--- src/rtl/clock_config_if.sv ---
// Config-word handshake plus the serial link toward the clock divider.
// The master modport is the config-logic side; the slave modport is the transmitter.
interface clock_config_if #(
    parameter int DATA_W = 32
) ();
    logic [DATA_W-1:0] cfg_data;
    logic              cfg_valid;
    logic              cfg_ready;
    logic              clock_change_mode;
    logic              clock_max_count;
    logic              busy;
    logic              done;

    modport master (
        output cfg_data,
        output cfg_valid,
        input  cfg_ready,
        input  clock_change_mode,
        input  clock_max_count,
        input  busy,
        input  done
    );

    modport slave (
        input  cfg_data,
        input  cfg_valid,
        output cfg_ready,
        output clock_change_mode,
        output clock_max_count,
        output busy,
        output done
    );
endinterface

--- src/rtl/clock_config_tx.sv ---
// Serialises a DATA_W-bit max-count word LSB-first under a mode-high envelope for the
// clock divider: LEAD filler cycles, DATA_W data cycles, then GAP idle cycles.
module clock_config_tx #(
    parameter int DATA_W = 32,
    parameter int LEAD   = 2,
    parameter int GAP    = 2
) (
    input  logic           clk,
    input  logic           rst,
    clock_config_if.slave  cfg
);
    localparam int LEAD_CW = (LEAD > 1) ? $clog2(LEAD) : 1;
    localparam int BIT_CW  = (DATA_W > 1) ? $clog2(DATA_W) : 1;
    localparam int GAP_CW  = (GAP > 1) ? $clog2(GAP) : 1;

    localparam logic [LEAD_CW-1:0] LEAD_LAST = LEAD_CW'(LEAD - 1);
    localparam logic [BIT_CW-1:0]  BIT_LAST  = BIT_CW'(DATA_W - 1);
    localparam logic [GAP_CW-1:0]  GAP_LAST  = GAP_CW'(GAP - 1);

    typedef enum logic [1:0] {
        ST_IDLE  = 2'd0,
        ST_LEAD  = 2'd1,
        ST_SHIFT = 2'd2,
        ST_GAP   = 2'd3
    } state_t;

    state_t              state_r;
    logic [DATA_W-1:0]   shreg_r;
    logic [LEAD_CW-1:0]  lead_cnt_r;
    logic [BIT_CW-1:0]   bit_cnt_r;
    logic [GAP_CW-1:0]   gap_cnt_r;
    logic                ready_r;
    logic                mode_r;
    logic                data_r;
    logic                busy_r;
    logic                done_r;

    // Frame sequencer: every output is a register updated on the state transitions.
    always_ff @(posedge clk) begin
        if (rst) begin
            state_r    <= ST_IDLE;
            shreg_r    <= '0;
            lead_cnt_r <= '0;
            bit_cnt_r  <= '0;
            gap_cnt_r  <= '0;
            ready_r    <= 1'b0;
            mode_r     <= 1'b0;
            data_r     <= 1'b0;
            busy_r     <= 1'b0;
            done_r     <= 1'b0;
        end else begin
            case (state_r)
                ST_IDLE: begin
                    mode_r <= 1'b0;
                    data_r <= 1'b0;
                    done_r <= 1'b0;
                    if (ready_r && cfg.cfg_valid) begin
                        shreg_r    <= cfg.cfg_data;
                        lead_cnt_r <= '0;
                        ready_r    <= 1'b0;
                        busy_r     <= 1'b1;
                        mode_r     <= 1'b1;
                        state_r    <= ST_LEAD;
                    end else begin
                        ready_r <= 1'b1;
                        busy_r  <= 1'b0;
                    end
                end
                // Filler cycles give the receiver time to see the envelope edge and clear its index.
                ST_LEAD: begin
                    if (lead_cnt_r == LEAD_LAST) begin
                        data_r    <= shreg_r[0];
                        shreg_r   <= {1'b0, shreg_r[DATA_W-1:1]};
                        bit_cnt_r <= '0;
                        state_r   <= ST_SHIFT;
                    end else begin
                        lead_cnt_r <= lead_cnt_r + LEAD_CW'(1);
                    end
                end
                ST_SHIFT: begin
                    if (bit_cnt_r == BIT_LAST) begin
                        mode_r    <= 1'b0;
                        data_r    <= 1'b0;
                        done_r    <= 1'b1;
                        gap_cnt_r <= '0;
                        state_r   <= ST_GAP;
                    end else begin
                        bit_cnt_r <= bit_cnt_r + BIT_CW'(1);
                        data_r    <= shreg_r[0];
                        shreg_r   <= {1'b0, shreg_r[DATA_W-1:1]};
                    end
                end
                ST_GAP: begin
                    done_r <= 1'b0;
                    if (gap_cnt_r == GAP_LAST) begin
                        busy_r  <= 1'b0;
                        ready_r <= 1'b1;
                        state_r <= ST_IDLE;
                    end else begin
                        gap_cnt_r <= gap_cnt_r + GAP_CW'(1);
                    end
                end
                default: begin
                    state_r <= ST_IDLE;
                    ready_r <= 1'b0;
                    mode_r  <= 1'b0;
                    data_r  <= 1'b0;
                    busy_r  <= 1'b0;
                    done_r  <= 1'b0;
                end
            endcase
        end
    end

    assign cfg.cfg_ready         = ready_r;
    assign cfg.clock_change_mode = mode_r;
    assign cfg.clock_max_count   = data_r;
    assign cfg.busy              = busy_r;
    assign cfg.done              = done_r;
endmodule

--- src/flat_wrapper.sv ---
// flat-port wrapper written by rule: the top's interface ports become plain ports
module clock_config_tx_flat 
#(
    parameter int DATA_W = 32,
    parameter int LEAD   = 2,
    parameter int GAP    = 2
)
  (clk, rst, cfg_cfg_data, cfg_cfg_valid, cfg_cfg_ready, cfg_clock_change_mode, cfg_clock_max_count, cfg_busy, cfg_done);
  clock_config_if #(.DATA_W(DATA_W)) cfg_i ();
  input  logic clk;
  input  logic rst;
  input wire logic [$bits(cfg_i.cfg_data)-1:0] cfg_cfg_data;
  input wire logic [$bits(cfg_i.cfg_valid)-1:0] cfg_cfg_valid;
  output wire logic [$bits(cfg_i.cfg_ready)-1:0] cfg_cfg_ready;
  output wire logic [$bits(cfg_i.clock_change_mode)-1:0] cfg_clock_change_mode;
  output wire logic [$bits(cfg_i.clock_max_count)-1:0] cfg_clock_max_count;
  output wire logic [$bits(cfg_i.busy)-1:0] cfg_busy;
  output wire logic [$bits(cfg_i.done)-1:0] cfg_done;
  assign cfg_i.cfg_data = cfg_cfg_data;
  assign cfg_i.cfg_valid = cfg_cfg_valid;
  assign cfg_cfg_ready = cfg_i.cfg_ready;
  assign cfg_clock_change_mode = cfg_i.clock_change_mode;
  assign cfg_clock_max_count = cfg_i.clock_max_count;
  assign cfg_busy = cfg_i.busy;
  assign cfg_done = cfg_i.done;
  clock_config_tx #(.DATA_W(DATA_W), .LEAD(LEAD), .GAP(GAP)) u_core (.clk(clk), .rst(rst), .cfg(cfg_i));
endmodule
--- config.mk ---
export PLATFORM = ihp-sg13g2
export DESIGN_NAME = clock_config_tx_flat
export DESIGN_NICKNAME = d
export VERILOG_FILES = /design/src/rtl/clock_config_if.sv /design/src/rtl/clock_config_tx.sv /design/src/flat_wrapper.sv
export SDC_FILE = /design/constraint.sdc
export NUM_CORES = 1
export LEC_CHECK = 0
export BUFFER_PORTS_ARGS = -buffer_cell sg13g2_buf_4
export CAP_MARGIN = 20
export CORE_ASPECT_RATIO = 0.9
export CORE_MARGIN = 20
export CORE_UTILIZATION = 45
export DETAILED_ROUTE_END_ITERATION = 10
export PLACE_DENSITY = 0.76
export SYNTH_ARGS = -nofsm -noshare
export SYNTH_HDL_FRONTEND = slang
export SYNTH_SLANG_ARGS = --single-unit
--- constraint.sdc ---
create_clock -name clk -period 1.2 [get_ports clk]
set_input_delay 0.18 -clock clk [delete_from_list [all_inputs] [get_ports clk]]
set_output_delay 0.18 -clock clk [all_outputs]
set_load 0.01 [all_outputs]
# Word level (Yosys, flattened, before mapping)
# Cells that the tools add are included.
[totals]
reg_bits = 46
latch_bits = 0
ram_bits = 0
mem_bits_ro = 0
in_bits = 35
out_inout_bits = 5
word_cells = 71
memories = 0
[classes]
addsub = 3
multipliers = 0
div_mod_pow = 0
n_lt_le_gt_ge = 0
eq_ne = 9
shift = 0
mux = 30
bitwise_logic = 0
reduce_logical = 19
[ops]
columns = ["cell", "count"]
rows = [
  ["2-to-1 mux 32 bit", 3],
  ["one-hot mux 32 bit (3 select lines)", 1],
  ["one-hot mux 1 bit (2 select lines)", 6],
  ["AND reduction 2 bit", 6],
  ["nonzero test 2 bit", 6],
  ["2-to-1 mux 1 bit", 11],
  ["2-to-1 mux 5 bit", 2],
  ["one-hot mux 5 bit (2 select lines)", 1],
  ["2-to-1 mux 2 bit", 4],
  ["inequality test 2 x 1 -> 1 bit, second input constant", 4],
  ["one-hot mux 2 bit (4 select lines)", 1],
  ["AND reduction 4 bit", 2],
  ["adder 5 x 1 -> 5 bit, second input constant", 1],
  ["equality test 5 bit, second input constant", 1],
  ["equality test 2 bit, second input constant", 2],
  ["one-hot mux 1 bit (3 select lines)", 1],
  ["AND reduction 3 bit", 1],
  ["nonzero test 3 bit", 1],
  ["adder 1 bit, second input constant", 2],
  ["equality test 2 x 1 -> 1 bit, second input constant", 1],
  ["zero test 2 bit", 1],
  ["inequality test 2 bit, second input constant", 1],
  ["OR reduction 2 bit", 1],
  ["logical AND 1 bit", 1],
]

# Depth between registers and ports, before layout
# Gate-level depths: netlist of the first run.
[logic_depth]
word_depth = 4
depth_mapped = 7
mapped_depth_nobuf = 4

# Least setup slack after synthesis of the first run
# No wires, ideal clock.
[synth_timing]
path_type = "flip-flop to flip-flop"
start = "register u_core.state_r[1]"
end = "register u_core.shreg_r[10]"
setup_ns = 0.131
arrival_ns = 0.872
t_required_ns = 1.069
path_slack_ns = 0.198
path_stages_with_launch = 8
path_buffers = 3
synth_period_minus_slack_ns = 1.002
path_cell_list = "dfrbpq_1 > buf_8 > xnor2_1 > buf_2 > buf_1 > nand2b_1 > and4_1 > nor3_2"
[synth_between]
elab_chain_len = 3
elab_cells_between_ends = 9
classes_between = "eq/ne (5); mux (1); reduce/logical (3)"
[synth_lines]
columns = ["element", "line", "text"]
rows = [
  ["start, declared", "clock_config_tx.sv:27", "state_t state_r;"],
  ["start signal, assigned", "clock_config_tx.sv:41", "state_r <= ST_IDLE;"],
  ["start signal, assigned", "clock_config_tx.sv:63", "state_r <= ST_LEAD;"],
  ["start signal, assigned", "clock_config_tx.sv:75", "state_r <= ST_SHIFT;"],
  ["equality test 2 bit (tied with other cells)", "clock_config_tx.sv:52", "case (state_r)"],
  ["inequality test 2 bit (no source line) (tied with other cells)", "--", ""],
  ["AND reduction 4 bit (no source line)", "--", ""],
  ["end signal, assigned", "clock_config_tx.sv:58", "shreg_r <= cfg.cfg_data;"],
  ["end signal, assigned", "clock_config_tx.sv:73", "shreg_r <= {1'b0, shreg_r[DATA_W-1:1]};"],
  ["end signal, assigned", "clock_config_tx.sv:90", "shreg_r <= {1'b0, shreg_r[DATA_W-1:1]};"],
  ["end, declared", "clock_config_tx.sv:28", "logic [DATA_W-1:0] shreg_r;"],
]
# Several ways; a longest one is shown, not always the timed one.
# A chain may end at the register's enable or synchronous reset.

# Worst setup path in the final report of the first run
[layout_timing]
start = "register u_core.state_r[1]"
end = "register u_core.shreg_r[14]"
# Same word-level chain as after synthesis.

==> results of run 1 <==
[layout make-up]
class,instances,area (um^2)
fillers,570,4310
multi-input cells,219,2340
flip-flops and latches,46,2260
repair buffers,87,992
tie cells,46,334
clock buffers,9,131
inverters,4,21.8
clock inverters,2,10.9
[stage by stage]
| stage | utilization (%) | power (W) |
|---|---|---|
| 5_1_grt | 58.6 | 0.00369 |
| 3_3_place_gp | 56.6 | 0.00292 |
| 2_1_floorplan | - | 0.00275 |
| 6_report | 58.6 | 0.00354 |
| 4_1_cts | 58.1 | 0.00355 |
| 3_5_place_dp | 56.7 | 0.00294 |
[registers in the layout, summed over array words and instances, names as in the netlist]
name / flops
u_core.state_r: 2
u_core.cfg.done: 1
u_core.shreg_r: 32
u_core.bit_cnt_r: 5
u_core.gap_cnt_r: 1
u_core.cfg.clock_max_count: 1
u_core.cfg.busy: 1
u_core.lead_cnt_r: 1
u_core.cfg.cfg_ready: 1
u_core.cfg.clock_change_mode: 1
[what timing repair did]
| item | 4_1_cts | 5_1_grt |
|---|---|---|
| hold buffers | 0 | 0 |
| hold endpoints to repair | 0 | 0 |
| endpoints found under the setup margin | 5 | 30 |
| pin swaps | 1 | 2 |
| gates resized for setup | 1 | 13 |
| setup buffers | 1 | 1 |
[cells in the final DEF, fill, tap and decap left out, drive strengths merged]
master	Yosys	layout
buf	29	96
tiehi	1	46
dfrbpq	46	46
a21oi	44	44
nand2	40	40
nand2b	34	34
and4	32	32
nor3	32	32
nor2	7	7
o21ai	6	6
inv	4	6
nand4	4	4
and2	4	4
a22oi	3	3
nor2b	3	3
a21o	2	2
nand3	2	2
a221oi	2	2
xnor2	1	1
mux2	1	1
or2	1	1
and3	1	1
[power by group through the flow]
stage / Combinational, W / Clock [W] / Sequential (W)
2_1_floorplan: 0.000410 / 0 / 0.00234
3_3_place_gp: 0.000563 / 0 / 0.00235
3_5_place_dp: 0.000581 / 0 / 0.00236
4_1_cts: 0.000587 / 0.000639 / 0.00233
5_1_grt: 0.000657 / 0.000691 / 0.00234
6_report: 0.000602 / 0.000614 / 0.00233
[routing by layer]
layer	up-vias	global-route usage [%]	routed length, um
Metal3	29	9.28	3770
Metal1	1268	-	-
Metal2	1032	14.0	4740
Metal4	0	0.0870	132
Metal5	-	0	0
[final timing paths]
| kind | startpoint | end | slack [ns] | cells after the start |
|---|---|---|---|---|
| max | u_core.state_r[1]$_SDFFE_PP0P_ | u_core.shreg_r[14]$_SDFFE_PP0P_ | 0.06 | 7 |
| min | rst | u_core.state_r[0]$_SDFFE_PP0P_ | 0.12 | 2 |
| max reg2reg | u_core.state_r[1]$_SDFFE_PP0P_ | u_core.shreg_r[14]$_SDFFE_PP0P_ | 0.06 | 7 |
| min reg2reg | u_core.shreg_r[23]$_SDFFE_PP0P_ | u_core.shreg_r[23]$_SDFFE_PP0P_ | 0.30 | 2 |
[worst max-delay path: stages, from the launching register on]
cell	delay [ns]
dfrbpq_2	0.22
nand2b_2	0.13
a22oi_1	0.12
buf_4	0.15
buf_2	0.08
buf_2	0.11
a21oi_1	0.10
nor3_2	0.10
[kinds of logic (layout without fill, tap and decap cells)]
logic type	Yosys count	count (layout)	synth area share, %
AO/OA/AOI/OAI	57	57	11.1
XOR/XNOR	1	1	0.295
buffers and inverters	33	102	6.68
other	1	46	0.148
flip-flops	46	46	45.8
AND/OR/NAND/NOR	160	160	35.6
multiplexers	1	1	0.369
==> flow_summary.json, run 1 <==
{
  "worst_setup_path_end_kind": "register",
  "synth_area_mm2": 0.00492,
  "drv_cap": 0,
  "syn2layout_area_growth_pct": 23.6,
  "timing.final.ws_setup_ns": 0.0617,
  "combPwrFrac_pct": 17.0,
  "num_rows": 25,
  "crit_required_ns": 1.30,
  "relSlewSlack_pct": 89.9,
  "p_leak_nw": 300,
  "post-route-period-util_pct": 94.9,
  "yosys-top-cells-count": "46 x dfrbpq_1, 43 x a21oi_1, 40 x nand2_1",
  "drive_gt1_share_pct": 25.4,
  "clkTransAtPathRegs_ns": 0.05,
  "dieArea_mm2": 0.0209,
  "synthCells": 299,
  "die_w_um": 150,
  "drv_slew": 0,
  "routed_wl_mm": 8.65,
  "fin_nets": 448,
  "gp_congestion": 0.502,
  "setup_violations": 0,
  "core-area_mm2": 0.0104,
  "p_switching_w": 0.000681,
  "synth.avg_cell_area_um2": 16.5,
  "clock_latency_ns": 0.23,
  "cts_tree": "built",
  "dr.first_iter.drc_count": 118,
  "tns_ns": 0,
  "internal-power_w": 0.00286,
  "clock_sinks": 46,
  "final_antenna_net_count": 0,
  "grt_use_total_pct": 5.71,
  "finClkSkew_ns": 0.00641,
  "cp_max_fo": 8,
  "num_io_pins": 40,
  "fmax_mhz": 879,
  "fin_crit_ns": 1.14,
  "h-tree-depth": 3,
  "antenna-diode-count": 0,
  "synth_cell_types": 28,
  "yosysSeqAreaShare_pct": 45.8,
  "power_density_mw_per_mm2": 583,
  "hp-class": "input port to register",
  "wl_per_cell_um": 20.9,
  "drcViolationCount": 0,
  "n_tap_cell": 0,
  "cp-start-kind": "register",
  "cts_root_buf": "buf_4",
  "p_sw_share_pct": 19.2,
  "yosys.area.top_type_share_pct": 45.8,
  "grt_overflow": 0,
  "grt_first_pass_wirelength_mm": 13.8,
  "tightest_slew_ns": 0.254,
  "antenna_found_initial": 0,
  "vias": 2329,
  "whs_ns": 0.115,
  "drt_pre_antenna_iters": 4,
  "clk_path_buf_depth": 2,
  "final_area_mm2": 0.00608,
  "ir_drop_v": 0.00544,
  "numCtsBuffers": 9,
  "clockPowerShare_pct": 17.3,
  "fp.dieH_um": 139,
  "placedCellCount": 400,
  "grt_start_max_net_pins": 9,
  "preCtsSetupSlack_ns": -0.0464,
  "dp_hpwl_mm": 6.77,
  "synth_seq_cells": 46,
  "criticalPathCategory": "register to register",
  "detailed_place.area_mm2": 0.00589,
  "yosysTopAreaCell": "dfrbpq_1",
  "viasPerCell": 5.64,
  "grt_pass1_vias": 2387,
  "worstPathArrival_ns": 1.24,
  "power_frac_seq_pct": 65.7,
  "yosysWarnings": 1,
  "instances_no_fill": 413,
  "outcome": "finished clean",
  "drv_fanout": 0,
  "io_buffers": 39,
  "finalHoldViolations": 0,
  "yosysMostFrequentCell": "dfrbpq_1",
  "start_util_pct": 47.4,
  "synth_flop_cell": "dfrbpq_1",
  "ys_top_cells_by_area": "dfrbpq_1 46%, and4_1 9.4%, nor3_2 9.0%"
}
No activity file was read; power rests on OpenSTA's default activity.
==> run 2, diff against run 1 <==
PLACE_DENSITY = unset   (was 0.76)
PLACE_DENSITY_LB_ADDON = 0.08   (was unset)
==> flow_summary.json, run 2 (synthesized netlist as in run 1, its figures left out) <==
{
  "preCtsSetupSlack_ns": 0.0501,
  "syn2layout_area_growth_pct": 24.7,
  "worstPathArrival_ns": 1.22,
  "worst_setup_path_end_kind": "register",
  "r2r_end": "u_core.shreg_r[2]$_SDFFE_PP0P_",
  "cts_root_buf": "buf_4",
  "criticalPathCategory": "register to register",
  "drv_fanout": 0,
  "dp_hpwl_mm": 6.71,
  "hp-class": "input port to register",
  "finClkSkew_ns": 0.00477,
  "ir_drop_v": 0.00433,
  "whs_ns": 0.118,
  "r2r_slack_ns": 0.1,
  "hold_path.startpoint": "rst",
  "start_util_pct": 47.4,
  "cp_top_family": "simple AND/OR/NAND/NOR gates",
  "largest_reg_flops": 32,
  "final_area_mm2": 0.00613,
  "grt_overflow": 0,
  "fin_crit_ns": 1.10,
  "min_to": "u_core.shreg_r[22]$_SDFFE_PP0P_",
  "p_switching_w": 0.000695,
  "h-tree-depth": 3,
  "power_frac_seq_pct": 65.2,
  "detailed_place.area_mm2": 0.00596,
  "dr.first_iter.drc_count": 96,
  "routed_wl_mm": 8.53,
  "top_regs": "u_core.shreg_r (32), u_core.bit_cnt_r (5), u_core.state_r (2)",
  "setup_violations": 0,
  "clock_sinks": 46,
  "n_tap_cell": 0,
  "num_io_pins": 40,
  "drcViolationCount": 0,
  "layout_commonest_cell": "buf_4",
  "io_buffers": 39,
  "finalHoldViolations": 0,
  "dieArea_mm2": 0.0209,
  "power_density_mw_per_mm2": 583,
  "r2r_cells": 7,
  "path_common_cell": "buf_8",
  "fin_nets": 449,
  "clock_latency_ns": 0.23,
  "tns_ns": 0,
  "outcome": "finished clean",
  "p_sw_share_pct": 19.4,
  "core-area_mm2": 0.0104,
  "wl_per_cell_um": 20.6,
  "cp_max_fo": 8,
  "post-route-util_pct": 59.0,
  "vias": 2307,
  "clkTransAtPathRegs_ns": 0.05,
  "antenna-diode-count": 0,
  "timing.final.ws_setup_ns": 0.0977,
  "path_buf_inv": 3,
  "numCtsBuffers": 9,
  "fmax_mhz": 907,
  "antenna_found_initial": 0,
  "tightest_slew_ns": 0.245,
  "wl_metal3_mm": 3.94,
  "rsz0062_at_grt": "false",
  "drt_pre_antenna_iters": 4,
  "grt_pass1_vias": 2415,
  "layout_common_cells": "53 x buf_4, 46 x tiehi, 43 x a21oi_1, 43 x dfrbpq_1, 40 x nand2_1",
  "num_rows": 25,
  "clk_path_buf_depth": 2,
  "viasPerCell": 5.57,
  "gp_congestion": 0.490,
  "dr_wl_metal4_um": 46,
  "relSlewSlack_pct": 90.2,
  "largest_register": "u_core.shreg_r",
  "drv_cap": 0,
  "drv_slew": 0,
  "final_antenna_net_count": 0,
  "grt_first_pass_wirelength_mm": 14.1,
  "cts_tree": "built",
  "r2r_start": "u_core.state_r[1]$_SDFFE_PP0P_",
  "grt_start_max_net_pins": 9,
  "internal-power_w": 0.00288,
  "drive_gt1_share_pct": 24.6,
  "combPwrFrac_pct": 17.2,
  "crit_required_ns": 1.32,
  "fp.dieH_um": 139,
  "clockPowerShare_pct": 17.7,
  "p_leak_nw": 293,
  "whs_path_depth": 2,
  "die_w_um": 150,
  "max_stage_delay_ns": 0.21,
  "grt_use_total_pct": 5.85,
  "post-route-period-util_pct": 91.9,
  "slowest_stage": "dfrbpq_2",
  "cp-start-kind": "register",
  "worstPathCellList": "nand2b_1, a22oi_1, buf_8, buf_8, buf_2, and4_1, nor3_2",
  "metal2_length_mm": 4.55
}
-- run 2: cell types whose count changed in the layout (fill, tap and decap cells not counted), sizes merged --
cell / previous run / this run
buf: 96 / 97
-- run 2: layer usage --
| layer | GRT usage [%] | vias up | part of all wire [%] |
|---|---|---|---|
| Metal1 | - | 1269 | - |
| Metal2 | 14.2 | 1023 | 53 |
| Metal3 | 9.66 | 15 | 46 |
| Metal4 | 0 | 0 | 0.54 |
| Metal5 | 0 | - | 0 |
-- run 2: layout make-up --
type / count / area (um^2)
timing repair buffer: 88 / 1050
multi-input combinational: 219 / 2330
clock buffer: 9 / 131
sequential: 46 / 2260
clock inverter: 2 / 10.9
inverter: 4 / 21.8
tie: 46 / 334
fill: 585 / 4250
-- run 2: worst max path at each step --
stage | from | endpoint | slack (ns) | cells after the start
CTS | u_core.state_r[0]$_SDFFE_PP0P_ | u_core.shreg_r[5]$_SDFFE_PP0P_ | 0.03 | 6
global route | u_core.bit_cnt_r[3]$_SDFFE_PP0P_ | u_core.shreg_r[9]$_SDFFE_PP0P_ | 0.03 | 7
detailed placement | u_core.state_r[0]$_SDFFE_PP0P_ | u_core.shreg_r[8]$_SDFFE_PP0P_ | 0.05 | 6
global placement | u_core.state_r[1]$_SDFFE_PP0P_ | u_core.shreg_r[4]$_SDFFE_PP0P_ | 0.08 | 7
floorplan | u_core.state_r[1]$_SDFFE_PP0P_ | u_core.shreg_r[10]$_SDFFE_PP0P_ | 0.20 | 7
finish | u_core.state_r[1]$_SDFFE_PP0P_ | u_core.shreg_r[2]$_SDFFE_PP0P_ | 0.1 | 7
-- run 2: per-stage QoR --
step,cells,power (W)
final,414,0.00357
after floorplan,344,0.00275
after CTS,412,0.00360
after global routing,414,0.00373
after global placement,401,0.00295
after detailed placement,401,0.00296
-- run 2: power by group through the flow --
stage / combinational [W] / clock, W / sequential (W)
2_1_floorplan: 0.000410 / 0 / 0.00234
3_3_place_gp: 0.000596 / 0 / 0.00235
3_5_place_dp: 0.000606 / 0 / 0.00236
4_1_cts: 0.000609 / 0.000659 / 0.00233
5_1_grt: 0.000676 / 0.000714 / 0.00234
6_report: 0.000614 / 0.000631 / 0.00233
-- run 2: worst reg2reg max path, delay by kind of cell (launching register included) --
family / cells / stage delay, ns
simple gates: 3 / 0.33
compound gates: 1 / 0.15
buf+inv: 3 / 0.31
flops: 1 / 0.21
-- run 2: repair_timing --
action	in CTS	in global routing
endpoints found under the hold margin	0	0
endpoints found under the setup margin	0	19
hold buffers	0	0
resized for setup	0	6
setup buffers	0	2
